[src/rtl/hpio_tx_bringup_ctrl.sv]
// hpio_tx_bringup_ctrl: bring-up sequencer and data gate for the HPIO transmit path.
// Steps PLL lock -> reset seq -> delay ready -> VTC -> training -> run, with timeouts and lock-loss recovery.
module hpio_tx_bringup_ctrl #(
  parameter int unsigned TIMEOUT_CYCLES = 65536,
  parameter int unsigned TRAIN_CYCLES   = 256,
  parameter logic [7:0]  TRAIN_PATTERN  = 8'hA5
) (
  input  logic       clk,
  input  logic       reset,
  input  logic       enable,
  input  logic       retry,
  input  logic       pll_locked,
  input  logic       rst_seq_done,
  input  logic       dly_rdy,
  input  logic       vtc_rdy,
  input  logic [7:0] data_in,
  output logic       en_vtc,
  output logic [7:0] data_out,
  output logic       link_up,
  output logic       err,
  output logic [2:0] err_code,
  output logic [7:0] lock_loss_cnt,
  output logic [3:0] state_dbg
);

  localparam int unsigned TIMER_W = (TIMEOUT_CYCLES > 2) ? $clog2(TIMEOUT_CYCLES) : 1;
  localparam int unsigned TRAIN_W = (TRAIN_CYCLES > 1) ? $clog2(TRAIN_CYCLES) : 1;
  localparam logic [TIMER_W-1:0] TIMER_LAST = TIMER_W'(TIMEOUT_CYCLES - 1);
  localparam logic [TRAIN_W-1:0] TRAIN_LAST = TRAIN_W'(TRAIN_CYCLES - 1);

  typedef enum logic [3:0] {
    S_IDLE     = 4'd0,
    S_WAIT_PLL = 4'd1,
    S_WAIT_RST = 4'd2,
    S_WAIT_DLY = 4'd3,
    S_WAIT_VTC = 4'd4,
    S_TRAIN    = 4'd5,
    S_RUN      = 4'd6,
    S_ERROR    = 4'd7
  } state_t;

  state_t               r_state;
  state_t               w_nextState;
  state_t               w_advState;
  logic [TIMER_W-1:0]   r_timer;
  logic [TRAIN_W-1:0]   r_trainCnt;
  logic [2:0]           r_errCode;
  logic [2:0]           w_nextErrCode;
  logic [2:0]           w_waitCode;
  logic [7:0]           r_lockLossCnt;
  logic [3:0]           r_statusMeta;
  logic [3:0]           r_statusSync;
  logic                 r_enVtc;
  logic                 r_linkUp;
  logic                 r_err;
  logic [7:0]           r_dataOut;
  logic                 w_waitCond;
  logic                 w_lockLoss;
  logic                 w_pllS;
  logic                 w_rstS;
  logic                 w_dlyS;
  logic                 w_vtcS;

  // Status bits are asynchronous to clk; two flops before anything decides on them.
  always_ff @(posedge clk) begin
    if (reset) begin
      r_statusMeta <= '0;
      r_statusSync <= '0;
    end else begin
      r_statusMeta <= {vtc_rdy, dly_rdy, rst_seq_done, pll_locked};
      r_statusSync <= r_statusMeta;
    end
  end

  assign w_pllS = r_statusSync[0];
  assign w_rstS = r_statusSync[1];
  assign w_dlyS = r_statusSync[2];
  assign w_vtcS = r_statusSync[3];

  always_comb begin
    w_nextState   = r_state;
    w_nextErrCode = r_errCode;
    w_advState    = r_state;
    w_waitCond    = 1'b0;
    w_waitCode    = 3'd0;
    w_lockLoss    = 1'b0;
    case (r_state)
      S_WAIT_PLL: begin w_waitCond = w_pllS; w_waitCode = 3'd1; w_advState = S_WAIT_RST; end
      S_WAIT_RST: begin w_waitCond = w_rstS; w_waitCode = 3'd2; w_advState = S_WAIT_DLY; end
      S_WAIT_DLY: begin w_waitCond = w_dlyS; w_waitCode = 3'd3; w_advState = S_WAIT_VTC; end
      S_WAIT_VTC: begin w_waitCond = w_vtcS; w_waitCode = 3'd4; w_advState = S_TRAIN;    end
      default: ;
    endcase
    // Disable beats lock loss, lock loss beats progress; a ready status on the timeout cycle still advances.
    if (!enable && r_state != S_ERROR) begin
      w_nextState = S_IDLE;
    end else if (!w_pllS && (r_state inside {S_WAIT_RST, S_WAIT_DLY, S_WAIT_VTC, S_TRAIN, S_RUN})) begin
      w_nextState = S_WAIT_PLL;
      w_lockLoss  = 1'b1;
    end else begin
      case (r_state)
        S_IDLE: w_nextState = S_WAIT_PLL;
        S_WAIT_PLL, S_WAIT_RST, S_WAIT_DLY, S_WAIT_VTC: begin
          if (w_waitCond) begin
            w_nextState = w_advState;
          end else if (r_timer == TIMER_LAST) begin
            w_nextState   = S_ERROR;
            w_nextErrCode = w_waitCode;
          end
        end
        S_TRAIN: if (r_trainCnt == TRAIN_LAST) w_nextState = S_RUN;
        S_ERROR: begin
          if (retry) begin
            w_nextState   = S_WAIT_PLL;
            w_nextErrCode = 3'd0;
          end
        end
        default: ;
      endcase
    end
  end

  always_ff @(posedge clk) begin
    if (reset) begin
      r_state       <= S_IDLE;
      r_errCode     <= 3'd0;
      r_timer       <= '0;
      r_trainCnt    <= '0;
      r_lockLossCnt <= 8'd0;
      r_enVtc       <= 1'b0;
      r_linkUp      <= 1'b0;
      r_err         <= 1'b0;
      r_dataOut     <= 8'h00;
    end else begin
      r_state   <= w_nextState;
      r_errCode <= w_nextErrCode;
      if (w_nextState != r_state) r_timer <= '0;
      else if (w_waitCode != 3'd0) r_timer <= r_timer + TIMER_W'(1);
      if (r_state != S_TRAIN) r_trainCnt <= '0;
      else r_trainCnt <= r_trainCnt + TRAIN_W'(1);
      if (w_lockLoss && r_lockLossCnt != 8'hFF) r_lockLossCnt <= r_lockLossCnt + 8'd1;
      // Output decodes follow the current state, so they trail state_dbg by one cycle.
      r_enVtc  <= (r_state inside {S_WAIT_VTC, S_TRAIN, S_RUN});
      r_linkUp <= (r_state == S_RUN);
      r_err    <= (r_state == S_ERROR);
      case (r_state)
        S_RUN:   r_dataOut <= data_in;
        S_TRAIN: r_dataOut <= TRAIN_PATTERN;
        default: r_dataOut <= 8'h00;
      endcase
    end
  end

  assign en_vtc        = r_enVtc;
  assign data_out      = r_dataOut;
  assign link_up       = r_linkUp;
  assign err           = r_err;
  assign err_code      = r_errCode;
  assign lock_loss_cnt = r_lockLossCnt;
  assign state_dbg     = r_state;

endmodule

[config.mk]
export PLATFORM = ihp-sg13g2
export DESIGN_NAME = hpio_tx_bringup_ctrl
export DESIGN_NICKNAME = d
export VERILOG_FILES = /design/src/rtl/hpio_tx_bringup_ctrl.sv
export SDC_FILE = /design/constraint.sdc
export NUM_CORES = 1
export LEC_CHECK = 0
export BUFFER_PORTS_ARGS = -buffer_cell sg13g2_buf_2
export CAP_MARGIN = 20
export CORE_UTILIZATION = 25
export DETAILED_ROUTE_END_ITERATION = 8
export PLACE_DENSITY_LB_ADDON = 0.3
export SLEW_MARGIN = 20
export SYNTH_ARGS = -nofsm -noshare
export SYNTH_HDL_FRONTEND = slang
export SYNTH_SLANG_ARGS = --single-unit
export TNS_END_PERCENT = 30
[constraint.sdc]
create_clock -name clk -period 1.7 [get_ports clk]
set_input_delay 0.255 -clock clk [delete_from_list [all_inputs] [get_ports clk]]
set_output_delay 0.255 -clock clk [all_outputs]
set_load 0.05 [all_outputs]
-- After elaboration in Yosys (flattened, before gate mapping)
Cells that the tools add are included.
- register bits: 58
- bits in latches: 0
- bits in writable memories: 0
- bits in read-only memories: 0
- input port bits: 16
- word-level logic and storage cells: 63
- memories kept: 0
- add/subtract/negate cells: 3
- multiply operators: 0
- divide/modulo/power cells: 0
- magnitude comparators: 0
- equal/unequal tests: 16
- shifts and indexed selects: 0
- multiplexer cells: 17
- bitwise operators: 2
- reductions and logical operators: 14
- operators with widths (kind ; count):
    case mux 4 bit (4 select lines) ; 2
    2-to-1 mux 4 bit ; 6
    adder 16 x 1 -> 16 bit (second input constant) ; 1
    adder 8 x 1 -> 8 bit (second input constant) ; 2
    == test 16 bit (second input constant) ; 1
    == test 4 x 3 -> 1 bit (second input constant) ; 4
    case mux 8 bit (2 select lines) ; 1
    case mux 3 bit (4 select lines) ; 1
    2-to-1 mux 3 bit ; 3
    == test 4 x 2 -> 1 bit (second input constant) ; 2
    == test 8 bit (second input constant) ; 1
    inequality test 4 x 3 -> 1 bit (second input constant) ; 2
    inequality test 8 bit (second input constant) ; 1
    inequality test 2 bit (second input constant) ; 3
    case mux 3 bit (2 select lines) ; 1
    AND reduction 6 bit ; 1
    nonzero test 3 bit ; 2
    nonzero test 5 bit ; 1
    == test 4 x 1 -> 1 bit (second input constant) ; 1
    logical NOT 4 bit ; 1
    inequality test 4 bit ; 1
    case mux 1 bit (4 select lines) ; 1
    OR reduction 2 bit ; 2
    OR reduction 4 bit ; 1
    other kinds (5) ; 10

-- Longest topological paths before layout
Gate-level depths: netlist (run 1).
- depth in word-level cells: 8
- gate-level depth with buffers: 10

-- Least setup slack after synthesis (run 1)
OpenSTA, ideal clock, no wires.
- path type: register -> register
- from: reg r_state[2], in the netlist state_dbg[2]
- to: reg r_errCode[0], in the netlist err_code[0]
- setup time: 0.126 ns
- arrival time: 1.403 ns
- data required time: 1.574 ns
- path slack: 0.170 ns
- cell stages (with the launch flop): 9
- path buffers: 2
- cell sequence: dfrbpq_1 buf_8 nor2b_2 mux2_2 buf_8 nand4_1 a221oi_1 nand3_1 a21oi_1
- cells in the longest elaborated chain, start to end: 5
- ends and longest elaborated chain (what ; line ; source):
    start: declaration ; 42 ; state_t r_state;
    start signal: assignment ; 135 ; r_state <= w_nextState;
    == test 4 x 3 -> 1 bit, or another cell as far along ; 87, 97, 101 ;
    case mux 3 bit (4 select lines) or nonzero test 5 bit (tied branches) ; 87, 97 ;
    2-to-1 mux 3 bit or logical AND 1 bit (tied branches) ; 106, 97 ;
    2-to-1 mux 3 bit or inverter 1 bit (tied branches) ; n/a ;
    case mux 3 bit (2 select lines) or AND reduction 6 bit (tied branches) ; n/a ;
    end signal: assignment ; 136 ; r_errCode <= w_nextErrCode;
    end: declaration ; 47 ; logic [2:0] r_errCode;
Several ways; a longest one is shown, not always the timed one. The select of a mux whose other input is x is not followed.
A chain may end at the register's enable or synchronous reset.

-- Worst setup path after layout (run 1)
- from: reg r_state[0], in the netlist state_dbg[0]
- to: reg r_timer[0]
- cells in the longest elaborated chain, start to end: 8
- ends and longest elaborated chain (what ; line ; source):
    == test 4 x 3 -> 1 bit, or another cell as far along ; 87, 97, 101 ;
    case mux 4 bit (4 select lines) or case mux 1 bit (4 select lines) (tied branches) ; 87 ; case (r_state)
    2-to-1 mux 4 bit ; 104 ; if (w_waitCond) begin
    case mux 4 bit (4 select lines) ; 101 ; case (r_state)
    2-to-1 mux 4 bit ; 97 ; end else if (!w_pllS && (r_state inside {S_WAIT_RST, S_WAIT_DLY, S_WAIT_VTC, S_TRAIN, S_RUN})) begin
    2-to-1 mux 4 bit ; 95 ; if (!enable && r_state != S_ERROR) begin
    inequality test 4 bit ; 137 ; if (w_nextState != r_state) r_timer <= '0;
    OR reduction 2 bit (no line) ; n/a ;
    end signal: assignment ; 138 ; else if (w_waitCode != 3'd0) r_timer <= r_timer + TIMER_W'(1);
    end: declaration ; 45 ; logic [TIMER_W-1:0] r_timer;
Several ways; a longest one is shown, not always the timed one.

==> run_results.csv, run 1 <==
group,metric,value,unit
pwr,clkPwrFrac,0.498,
yosys,synth_area_per_cell,17.2,um^2
final_layout,layout.cells.most_common_list,"dfrbpq_1 (58), tiehi (58), buf_2 (46)",
final_layout,drive_gt1_frac,0.156,
sta,setup_viol,0,
hold_path,hp-class,"primary input to register",
yosys,syn_area,5380,um^2
sta,layout_setup_ws,138,ps
clocking,tritoncts,"built",
final_layout,antennaDiodeCount,0,
critical_path,cp-start-kind,"register",
pwr,power.switching,0.000605,W
place,port_buffers,41,
pwr,intPower,0.00332,W
global_route,overflow,0,
sta,finalCriticalPeriod,1560,ps
sta,final_max_slew_viol_count,0,
pwr,power_frac_comb,0.027,
die,die_width,182,um
pwr,seqPwrFrac,0.475,
final_layout,fin_nets,460,
detailed_routing,num_vias,2433,
sta,timing_hold_violations_final,0,
die,fp.dieH,182,um
sta,final.setup.tns,0,ps
sta,fin_skew,4.33,ps
pwr,swShare,0.154,
critical_path,max_stage_delay,210,ps
critical_path,cp_cell_sequence,"buf_2 > buf_1 > nand2b_1 > a21o_1 > nand3_1 > a22oi_1 > nand4_1 > buf_2 > nor3_1",
clocking,cts.sinks,58,
pwr,peakVddDrop,8730,uV
pwr,cellPowerDensity,559,nW/um^2
sta,drv_fanout,1,
final_layout,fill_cells,1385,
critical_path,critPathMostFrequentCell,"buf_2",
critical_path,rr_endpoint,"r_timer[0]$_SDFFE_PP0P_",
critical_path,path_class,"register to register",
pwr,leakage,910,nW
clocking,cts_buffer_depth,2,
yosys,yosys.area.top_type_share,0.528,
global_route,grt_pass1_vias,2536,
sta,hold_slack,113,ps
critical_path,cp-end-kind,"register",
detailed_routing,drtIter0Drc,143,
detailed_routing,wl,9560,um
status,violations,"max-fanout violations",
clocking,htree_levels,4,
detailed_routing,drc,0,
yosys,yosysWarnings,1,
global_route,grt_max_degree,17,
die,num_io_pins,42,
yosys,syn_inst,312,
global_route,grt_pass1_wl,15500,um
yosys,synth_area_leaders,"dfrbpq_1 (53%), xor2_1 (5.4%), nor2_1 (4.6%)",
critical_path,rrSetupSlack,140,ps
place,gp_congestion,0.476,
place,dp_cells,423,
flow_run,cap_violations,0,
final_layout,final_cell_area,7020,um^2
detailed_routing,final_antenna_net_count,0,
detailed_routing,dr.pass1.iters,4,
yosys,ys_types,33,
sta,worst_pin_slew,348,ps
sta,period_share,0.919,
critical_path,r2r_cells,9,
critical_path,endpoint,"r_timer[0]$_SDFFE_PP0P_",
die,nWellTaps,0,
detailed_routing,vias_per_cell,5.43,
detailed_routing,wire_per_inst,21.3,um
sta,rsz0062_at_grt,"false",
final_layout,multi_input_comb_area,2290,um^2
global_route,antenna_found_initial,0,
sta,slew_headroom,0.861,
die,initial_core_util,0.256,
clocking,path_clk_slew,30,ps
clocking,cts_root_buffer,"buf_8",
clocking,ctsHoldBuffers,0,
die,die_area,33000,um^2
yosys,yosysSeqAreaShare,0.528,
die,core_area,21000,um^2
place,dp_hpwl,7250,um
final_layout,instances_no_fill,448,
clocking,clkLatencyLatePin,290,ps
final_layout,syn2layout_area_growth,30.5,%
critical_path,path_buf_inv,3,
place,dp_slack,98.8,ps
critical_path,crit_family,"simple AND/OR/NAND/NOR gates",
critical_path,critPathLaunch,"state_dbg[0]$_SDFF_PP0_",
sta,fmax,640,MHz
yosys,yosysTopAreaCell,"dfrbpq_1",
status,run_status,"finished, violations left",
yosys,ys_seq_elements,58,
critical_path,cp.required,1850,ps
critical_path,slowest_stage,"nand4_1",
critical_path,crit_arrival,1720,ps
die,rows,38,
global_route,grt_use_total,0.0417,
clocking,cts_made_buffers,17,
place,post_dp_cell_area,6220,um^2
critical_path,worst-path-stages,9,
critical_path,rr_startpoint,"state_dbg[0]$_SDFF_PP0_",
final_layout,regArea,2840,um^2
critical_path,crit_fanout,8,
-- timing repair --
| item | CTS | global route |
|---|---|---|
| setup buffers | 0 | 2 |
| gates resized for setup | 0 | 4 |
| endpoints found under the setup margin | 0 | 17 |
-- cell usage after synthesis --
cell type	n
xor2_1	20
nand4_1	10
nand2_1	15
nor3_2	1
mux2_2	1
or4_1	3
nor2b_2	1
buf_1	8
and2_1	13
dfrbpq_1	58
buf_4	1
nor2b_1	13
a21oi_1	17
nand3b_1	3
nor2_2	1
or2_1	3
a21o_1	1
nand2b_1	8
and4_1	3
nor2_1	34
buf_2	4
nor4_1	2
xnor2_1	9
nand3_1	21
or3_1	1
buf_8	4
nor3_1	26
inv_1	8
a221oi_1	6
o21ai_1	8
and3_1	2
tiehi	1
a22oi_1	6
-- power groups by stage --
| stage | combinational (W) | clock [W] | sequential [W] |
|---|---|---|---|
| floorplan | 0.0000699 | 0 | 0.00188 |
| global placement | 0.000103 | 0 | 0.00188 |
| detailed placement | 0.000103 | 0 | 0.00188 |
| CTS | 0.000103 | 0.00199 | 0.00186 |
| global route | 0.000119 | 0.00205 | 0.00186 |
| finish | 0.000106 | 0.00195 | 0.00186 |
-- cell families (layout without fill, tap and decap cells) --
group / count (synthesis) / in the layout / share of synthesized area
AOI/OAI and AO/OA: 38 / 38 / 0.0728
xor gates and xnor gates: 29 / 29 / 0.0782
buffers and inverters: 25 / 104 / 0.0459
DFF: 58 / 58 / 0.528
muxes: 1 / 1 / 0.00371
other: 1 / 58 / 0.00135
and+or+nand+nor: 160 / 160 / 0.270
-- worst reg2reg max path, delay by kind of cell (launching register included) --
family | cells | stage delay [ps]
simple gates | 4 | 550
buf+inv | 3 | 470
compound gates | 2 | 230
flops | 1 | 180
-- per-layer routing --
metal / up-vias / GRT usage / routed length, um
Metal4: 0 / 0.000272 / 147
Metal1: 1338 / - / -
Metal3: 31 / 0.0673 / 4480
Metal5: - / 0 / 0
Metal2: 1064 / 0.103 / 4940
-- worst min-delay path by stage --
stage / from / slack (ps) / depth (start not counted) / to
after global routing: pll_locked / 90 / 2 / r_statusMeta[0]$_SDFF_PP0_
after global placement: r_statusMeta[1]$_SDFF_PP0_ / 250 / 1 / r_statusSync[1]$_SDFF_PP0_
after floorplan: r_statusMeta[0]$_SDFF_PP0_ / 250 / 1 / r_statusSync[0]$_SDFF_PP0_
final: data_in[6] / 110 / 2 / data_out[6]$_SDFF_PP0_
after detailed placement: r_statusMeta[3]$_SDFF_PP0_ / 250 / 1 / r_statusSync[3]$_SDFF_PP0_
after CTS: data_in[1] / 90 / 2 / data_out[1]$_SDFF_PP0_
-- cell type report --
cell class                 count  share of cell area
inverter                       8             0.00620
sequential                    58               0.405
clock inverter                 6             0.00465
tie                           58              0.0599
multi-input combinational    228               0.326
clock buffer                  17               0.107
timing repair buffer          73              0.0920
-- state kept, by name, indices dropped and copies added (netlist names) --
name / flops
link_up: 1
lock_loss_cnt: 8
r_timer: 16
r_statusMeta: 4
state_dbg: 4
err: 1
en_vtc: 1
err_code: 3
data_out: 8
r_statusSync: 4
r_trainCnt: 8
-- stage by stage --
step	total power, W	util
2_1_floorplan	0.00195	-
3_3_place_gp	0.00198	0.296
3_5_place_dp	0.00198	0.296
4_1_cts	0.00396	0.333
5_1_grt	0.00404	0.334
6_report	0.00392	0.334
(Power assumes the default switching activity.)
==> run 2, diff against run 1 <==
==> constraint.sdc (replaced) <==
create_clock -name clk -period 1.4 [get_ports clk]
set_input_delay 0.21 -clock clk [delete_from_list [all_inputs] [get_ports clk]]
set_output_delay 0.21 -clock clk [all_outputs]
set_load 0.05 [all_outputs]
==> run_results.csv, run 2 (synthesis results as in run 1) <==
group,metric,value,unit
status,run_status,"finished, violations left",
status,violations,"max-fanout violations, negative setup slack",
sta,drv_fanout,1,
detailed_routing,dr.pass1.iters,4,
sta,finalCriticalPeriod,1400,ps
clocking,path_clk_slew,30,ps
detailed_routing,final_antenna_net_count,0,
die,nWellTaps,0,
detailed_routing,vias_per_cell,5.25,
detailed_routing,wl_metal4,275,um
detailed_routing,wl_metal3,4310,um
detailed_routing,drc,0,
clocking,ctsHoldBuffers,0,
final_layout,syn2layout_area_growth,42.4,%
clocking,cts.sinks,58,
global_route,grt_pass1_wl,15800,um
sta,period_share,1.00,
sta,timing_hold_violations_final,0,
sta,final.setup.tns,-2.23,ps
die,die_width,182,um
die,fp.dieH,182,um
die,core_area,21000,um^2
clocking,clkLatencyLatePin,290,ps
clocking,cts_root_buffer,"buf_8",
detailed_routing,wl,10300,um
global_route,grt_max_degree,17,
place,dp_hpwl,7540,um
critical_path,crit_arrival,1560,ps
detailed_routing,drtIter0Drc,109,
flow_run,cap_violations,0,
final_layout,final_common_cell,"buf_1",
pwr,peakVddDrop,7600,uV
clocking,cts_made_buffers,17,
critical_path,path_class,"register to register",
final_layout,fill_cells,1348,
detailed_routing,drt-metal2-wl,5680,um
final_layout,drive_gt1_frac,0.213,
critical_path,cp.required,1560,ps
final_layout,largest_reg_flops,16,
clocking,tritoncts,"built",
sta,worst_pin_slew,207,ps
hold_path,hp-class,"primary input to register",
global_route,antenna_found_initial,0,
detailed_routing,wire_per_inst,20.7,um
place,gp_congestion,0.458,
final_layout,fin_nets,501,
global_route,overflow,0,
die,num_io_pins,42,
critical_path,cp-end-kind,"register",
clocking,htree_levels,4,
clocking,cts_buffer_depth,2,
final_layout,top_register,"r_timer",
sta,fmax,713,MHz
sta,final_max_slew_viol_count,0,
pwr,finalPower,0.00486,W
detailed_routing,num_vias,2611,
die,rows,38,
global_route,grt_pass1_vias,2597,
pwr,cellPowerDensity,634,nW/um^2
sta,slew_headroom,0.917,
sta,setup_viol,1,
critical_path,cp-start-kind,"register",
die,die_area,33000,um^2
place,port_buffers,41,
critical_path,crit_fanout,8,
final_layout,antennaDiodeCount,0,
sta,rsz0062_at_grt,"true",
global_route,grt_use_total,0.0416,
final_layout,layout.cells.most_common_list,"buf_1 (64), tiehi (58), dfrbpq_1 (54)",
pwr,leakage,882,nW
sta,fin_skew,6.54,ps
sta,layout_setup_ws,-2.23,ps
die,initial_core_util,0.256,
run 2: cell types whose count changed in the layout (fill, tap and decap cells not counted), sizes merged:
cell,delta
buf,+49
run 2: cell type report:
cell class                      instances  area (um^2)  share of cell area
Inverter                                8         43.5             0.00568
Tie cell                               58          421              0.0549
Multi-Input combinational cell        228         2420               0.316
Sequential cell                        58         2850               0.372
Clock buffer                           25          807               0.105
Clock inverter                          6         32.7             0.00426
Timing Repair Buffer                  114         1090               0.142
run 2: report_power, final:
part	internal, W	total (W)	switching, W
registers	0.00226	0.00226	0.00000425
clock network	0.00178	0.00242	0.000639
logic	0.0000770	0.000172	0.0000945
total	0.00412	0.00486	0.000738
run 2: through the flow:
stage	utilization	area, um^2	hold WS (ps)	cells	setup WS, ps
final	0.364	7660	71.1	497	-2.23
after global routing	0.364	7660	48.9	497	-110
after CTS	0.345	7260	54.2	475	2.71
after detailed placement	0.303	6360	251	440	-22.5
after global placement	0.303	6360	251	440	-25.8
after floorplan	-	5800	246	369	-2.02
run 2: path summary, 6_finish.rpt:
check | startpoint | to | slack [ps] | depth (start not counted)
worst min-delay path | data_in[4] | data_out[4]$_SDFF_PP0_ | 70 | 2
worst min register to register | r_statusMeta[0]$_SDFF_PP0_ | r_statusSync[0]$_SDFF_PP0_ | 260 | 1
worst max-delay path | state_dbg[0]$_SDFF_PP0_ | r_timer[1]$_SDFFE_PP0P_ | -2 | 10
worst max register to register | state_dbg[0]$_SDFF_PP0_ | r_timer[1]$_SDFFE_PP0P_ | -2 | 10
run 2: what timing repair did:
item,in CTS,in global routing
setup buffers,4,22
hold endpoints to repair,0,0
pin swaps,5,38
resized for setup,5,36
gates cloned,0,0
setup endpoints to repair,15,21
run 2: worst max-delay path: stages, from the launching register on:
cell and delay (ps):
dfrbpq_2 190, buf_4 110, nor2b_1 60, a221oi_1 190
nor2_1 100, buf_1 80, o21ai_1 100, nand4_1 140
buf_4 140, buf_16 90, nor3_2 70
run 2: layer usage:
| metal | share of wire | vias up | track usage |
|---|---|---|---|
| Metal1 | - | 1435 | - |
| Metal2 | 0.55 | 1120 | 0.106 |
| Metal3 | 0.42 | 56 | 0.0653 |
| Metal4 | 0.027 | 0 | 0 |
| Metal5 | 0 | - | 0 |
==> run 3, diff against run 2 <==
--- a/config.mk
+++ b/config.mk
@@ -5,7 +5,7 @@
 export SDC_FILE = /design/constraint.sdc
 export NUM_CORES = 1
 export LEC_CHECK = 0
-export BUFFER_PORTS_ARGS = -buffer_cell sg13g2_buf_2
+export BUFFER_PORTS_ARGS = -buffer_cell sg13g2_buf_4
 export CAP_MARGIN = 20
 export CORE_UTILIZATION = 25
 export DETAILED_ROUTE_END_ITERATION = 8
==> run_results.csv, run 3 (synthesis results as in run 1) <==
group,metric,value,unit
status,run_status,"finished, violations left",
status,violations,"max-fanout violations",
final_layout,antennaDiodeCount,0,
final_layout,largest_reg_flops,16,
clocking,htree_levels,4,
final_layout,fin_nets,500,
global_route,grt_pass1_wl,16100,um
sta,period_share,0.985,
die,num_io_pins,42,
clocking,cts_root_buffer,"buf_8",
clocking,cts_made_buffers,17,
critical_path,path_class,"register to register",
detailed_routing,vias_per_cell,5.16,
die,die_area,33000,um^2
detailed_routing,dr.pass1.iters,4,
sta,final_max_slew_viol_count,0,
detailed_routing,drc,0,
flow_run,cap_violations,0,
die,fp.dieH,182,um
final_layout,syn2layout_area_growth,46.0,%
critical_path,crit_family,"simple AND/OR/NAND/NOR gates",
place,gp_congestion,0.454,
detailed_routing,drtIter0Drc,148,
final_layout,regArea,2850,um^2
sta,drv_fanout,1,
sta,layout_setup_ws,20.5,ps
pwr,peakVddDrop,12800,uV
final_layout,fill_cells,1360,
clocking,cts_buffer_depth,2,
sta,finalCriticalPeriod,1380,ps
detailed_routing,wl,10500,um
sta,slew_headroom,0.918,
pwr,leakage,870,nW
detailed_routing,final_antenna_net_count,0,
clocking,path_clk_slew,30,ps
critical_path,max_stage_delay,230,ps
clocking,cts.sinks,58,
pwr,cellPowerDensity,621,nW/um^2
sta,fmax,725,MHz
final_layout,final_common_cell,"tiehi",
final_layout,drive_gt1_frac,0.232,
sta,rsz0062_at_grt,"true",
global_route,antenna_found_initial,0,
place,dp_slack,-52.9,ps
final_layout,layout.cells.most_common_list,"tiehi (58), buf_1 (57), dfrbpq_1 (51)",
global_route,grt_max_degree,17,
hold_path,hp-class,"primary input to register",
detailed_routing,wire_per_inst,21.1,um
clocking,tritoncts,"built",
die,initial_core_util,0.256,
sta,timing_hold_violations_final,0,
critical_path,cp.required,1560,ps
die,die_width,182,um
die,nWellTaps,0,
critical_path,slowest_stage,"dfrbpq_2",
final_layout,top_register,"r_timer",
final_layout,multi_input_comb_area,2410,um^2
global_route,grt_use_total,0.0441,
sta,setup_viol,0,
detailed_routing,num_vias,2561,
global_route,grt_pass1_vias,2612,
critical_path,path_buf_inv,2,
die,core_area,21000,um^2
critical_path,cp-end-kind,"register",
critical_path,cp_cell_sequence,"nor2b_2 > buf_2 > a21oi_2 > and2_1 > o21ai_1 > nand4_1 > buf_4 > nor3_1",
critical_path,crit_fanout,8,
sta,hold_slack,65.1,ps
place,port_buffers,41,
die,rows,38,
sta,fin_skew,6.16,ps
clocking,clkLatencyLatePin,290,ps
place,dp_hpwl,7690,um
final_layout,postLayoutCoreUtil,0.374,
critical_path,cp-start-kind,"register",
critical_path,crit_arrival,1540,ps
sta,worst_pin_slew,205,ps
global_route,overflow,0,
## run 3: worst paths after layout
kind | from | endpoint | slack, ps | cells after the start
max | state_dbg[2]$_SDFF_PP0_ | r_timer[11]$_SDFFE_PP0P_ | 20 | 8
min | data_in[4] | data_out[4]$_SDFF_PP0_ | 70 | 2
max reg2reg | state_dbg[2]$_SDFF_PP0_ | r_timer[11]$_SDFFE_PP0P_ | 20 | 8
min reg2reg | r_statusMeta[2]$_SDFF_PP0_ | r_statusSync[2]$_SDFF_PP0_ | 260 | 1
## run 3: metrics by stage
step / TNS [ps] / instances / instance area, um^2 / total power (W)
after floorplan: -2.02 / 369 / 5800 / 0.00237
after global placement: -172 / 446 / 6620 / 0.00242
after detailed placement: -350 / 446 / 6620 / 0.00243
after CTS: 0 / 480 / 7520 / 0.00491
after global routing: -744 / 496 / 7860 / 0.00503
final: 0 / 496 / 7860 / 0.00488
## run 3: cell type report
class,count,area share
clock inverter,6,0.00416
multi-input combinational,228,0.306
inverter,8,0.00600
sequential,58,0.363
clock buffer,25,0.103
tie,58,0.0536
timing repair buffer,113,0.164
## run 3: repair_timing
action | 4_1_cts | 5_1_grt
hold buffers | 0 | 0
setup buffers | 3 | 16
endpoints found under the setup margin | 15 | 21
gates resized for setup | 6 | 42
pin swaps | 3 | 23
## run 3: layer usage
metal,GRT usage,up-vias,wire length [um]
Metal1,-,1428,-
Metal2,0.111,1091,5700
Metal3,0.0701,42,4490
Metal4,0,0,258
Metal5,0,-,0
## run 3: power by group
part | switching [W] | total (W) | internal, W
Sequential | 0.00000546 | 0.00227 | 0.00226
Combinational | 0.0000921 | 0.000172 | 0.0000801
Clock | 0.000657 | 0.00244 | 0.00178
Total | 0.000754 | 0.00488 | 0.00412
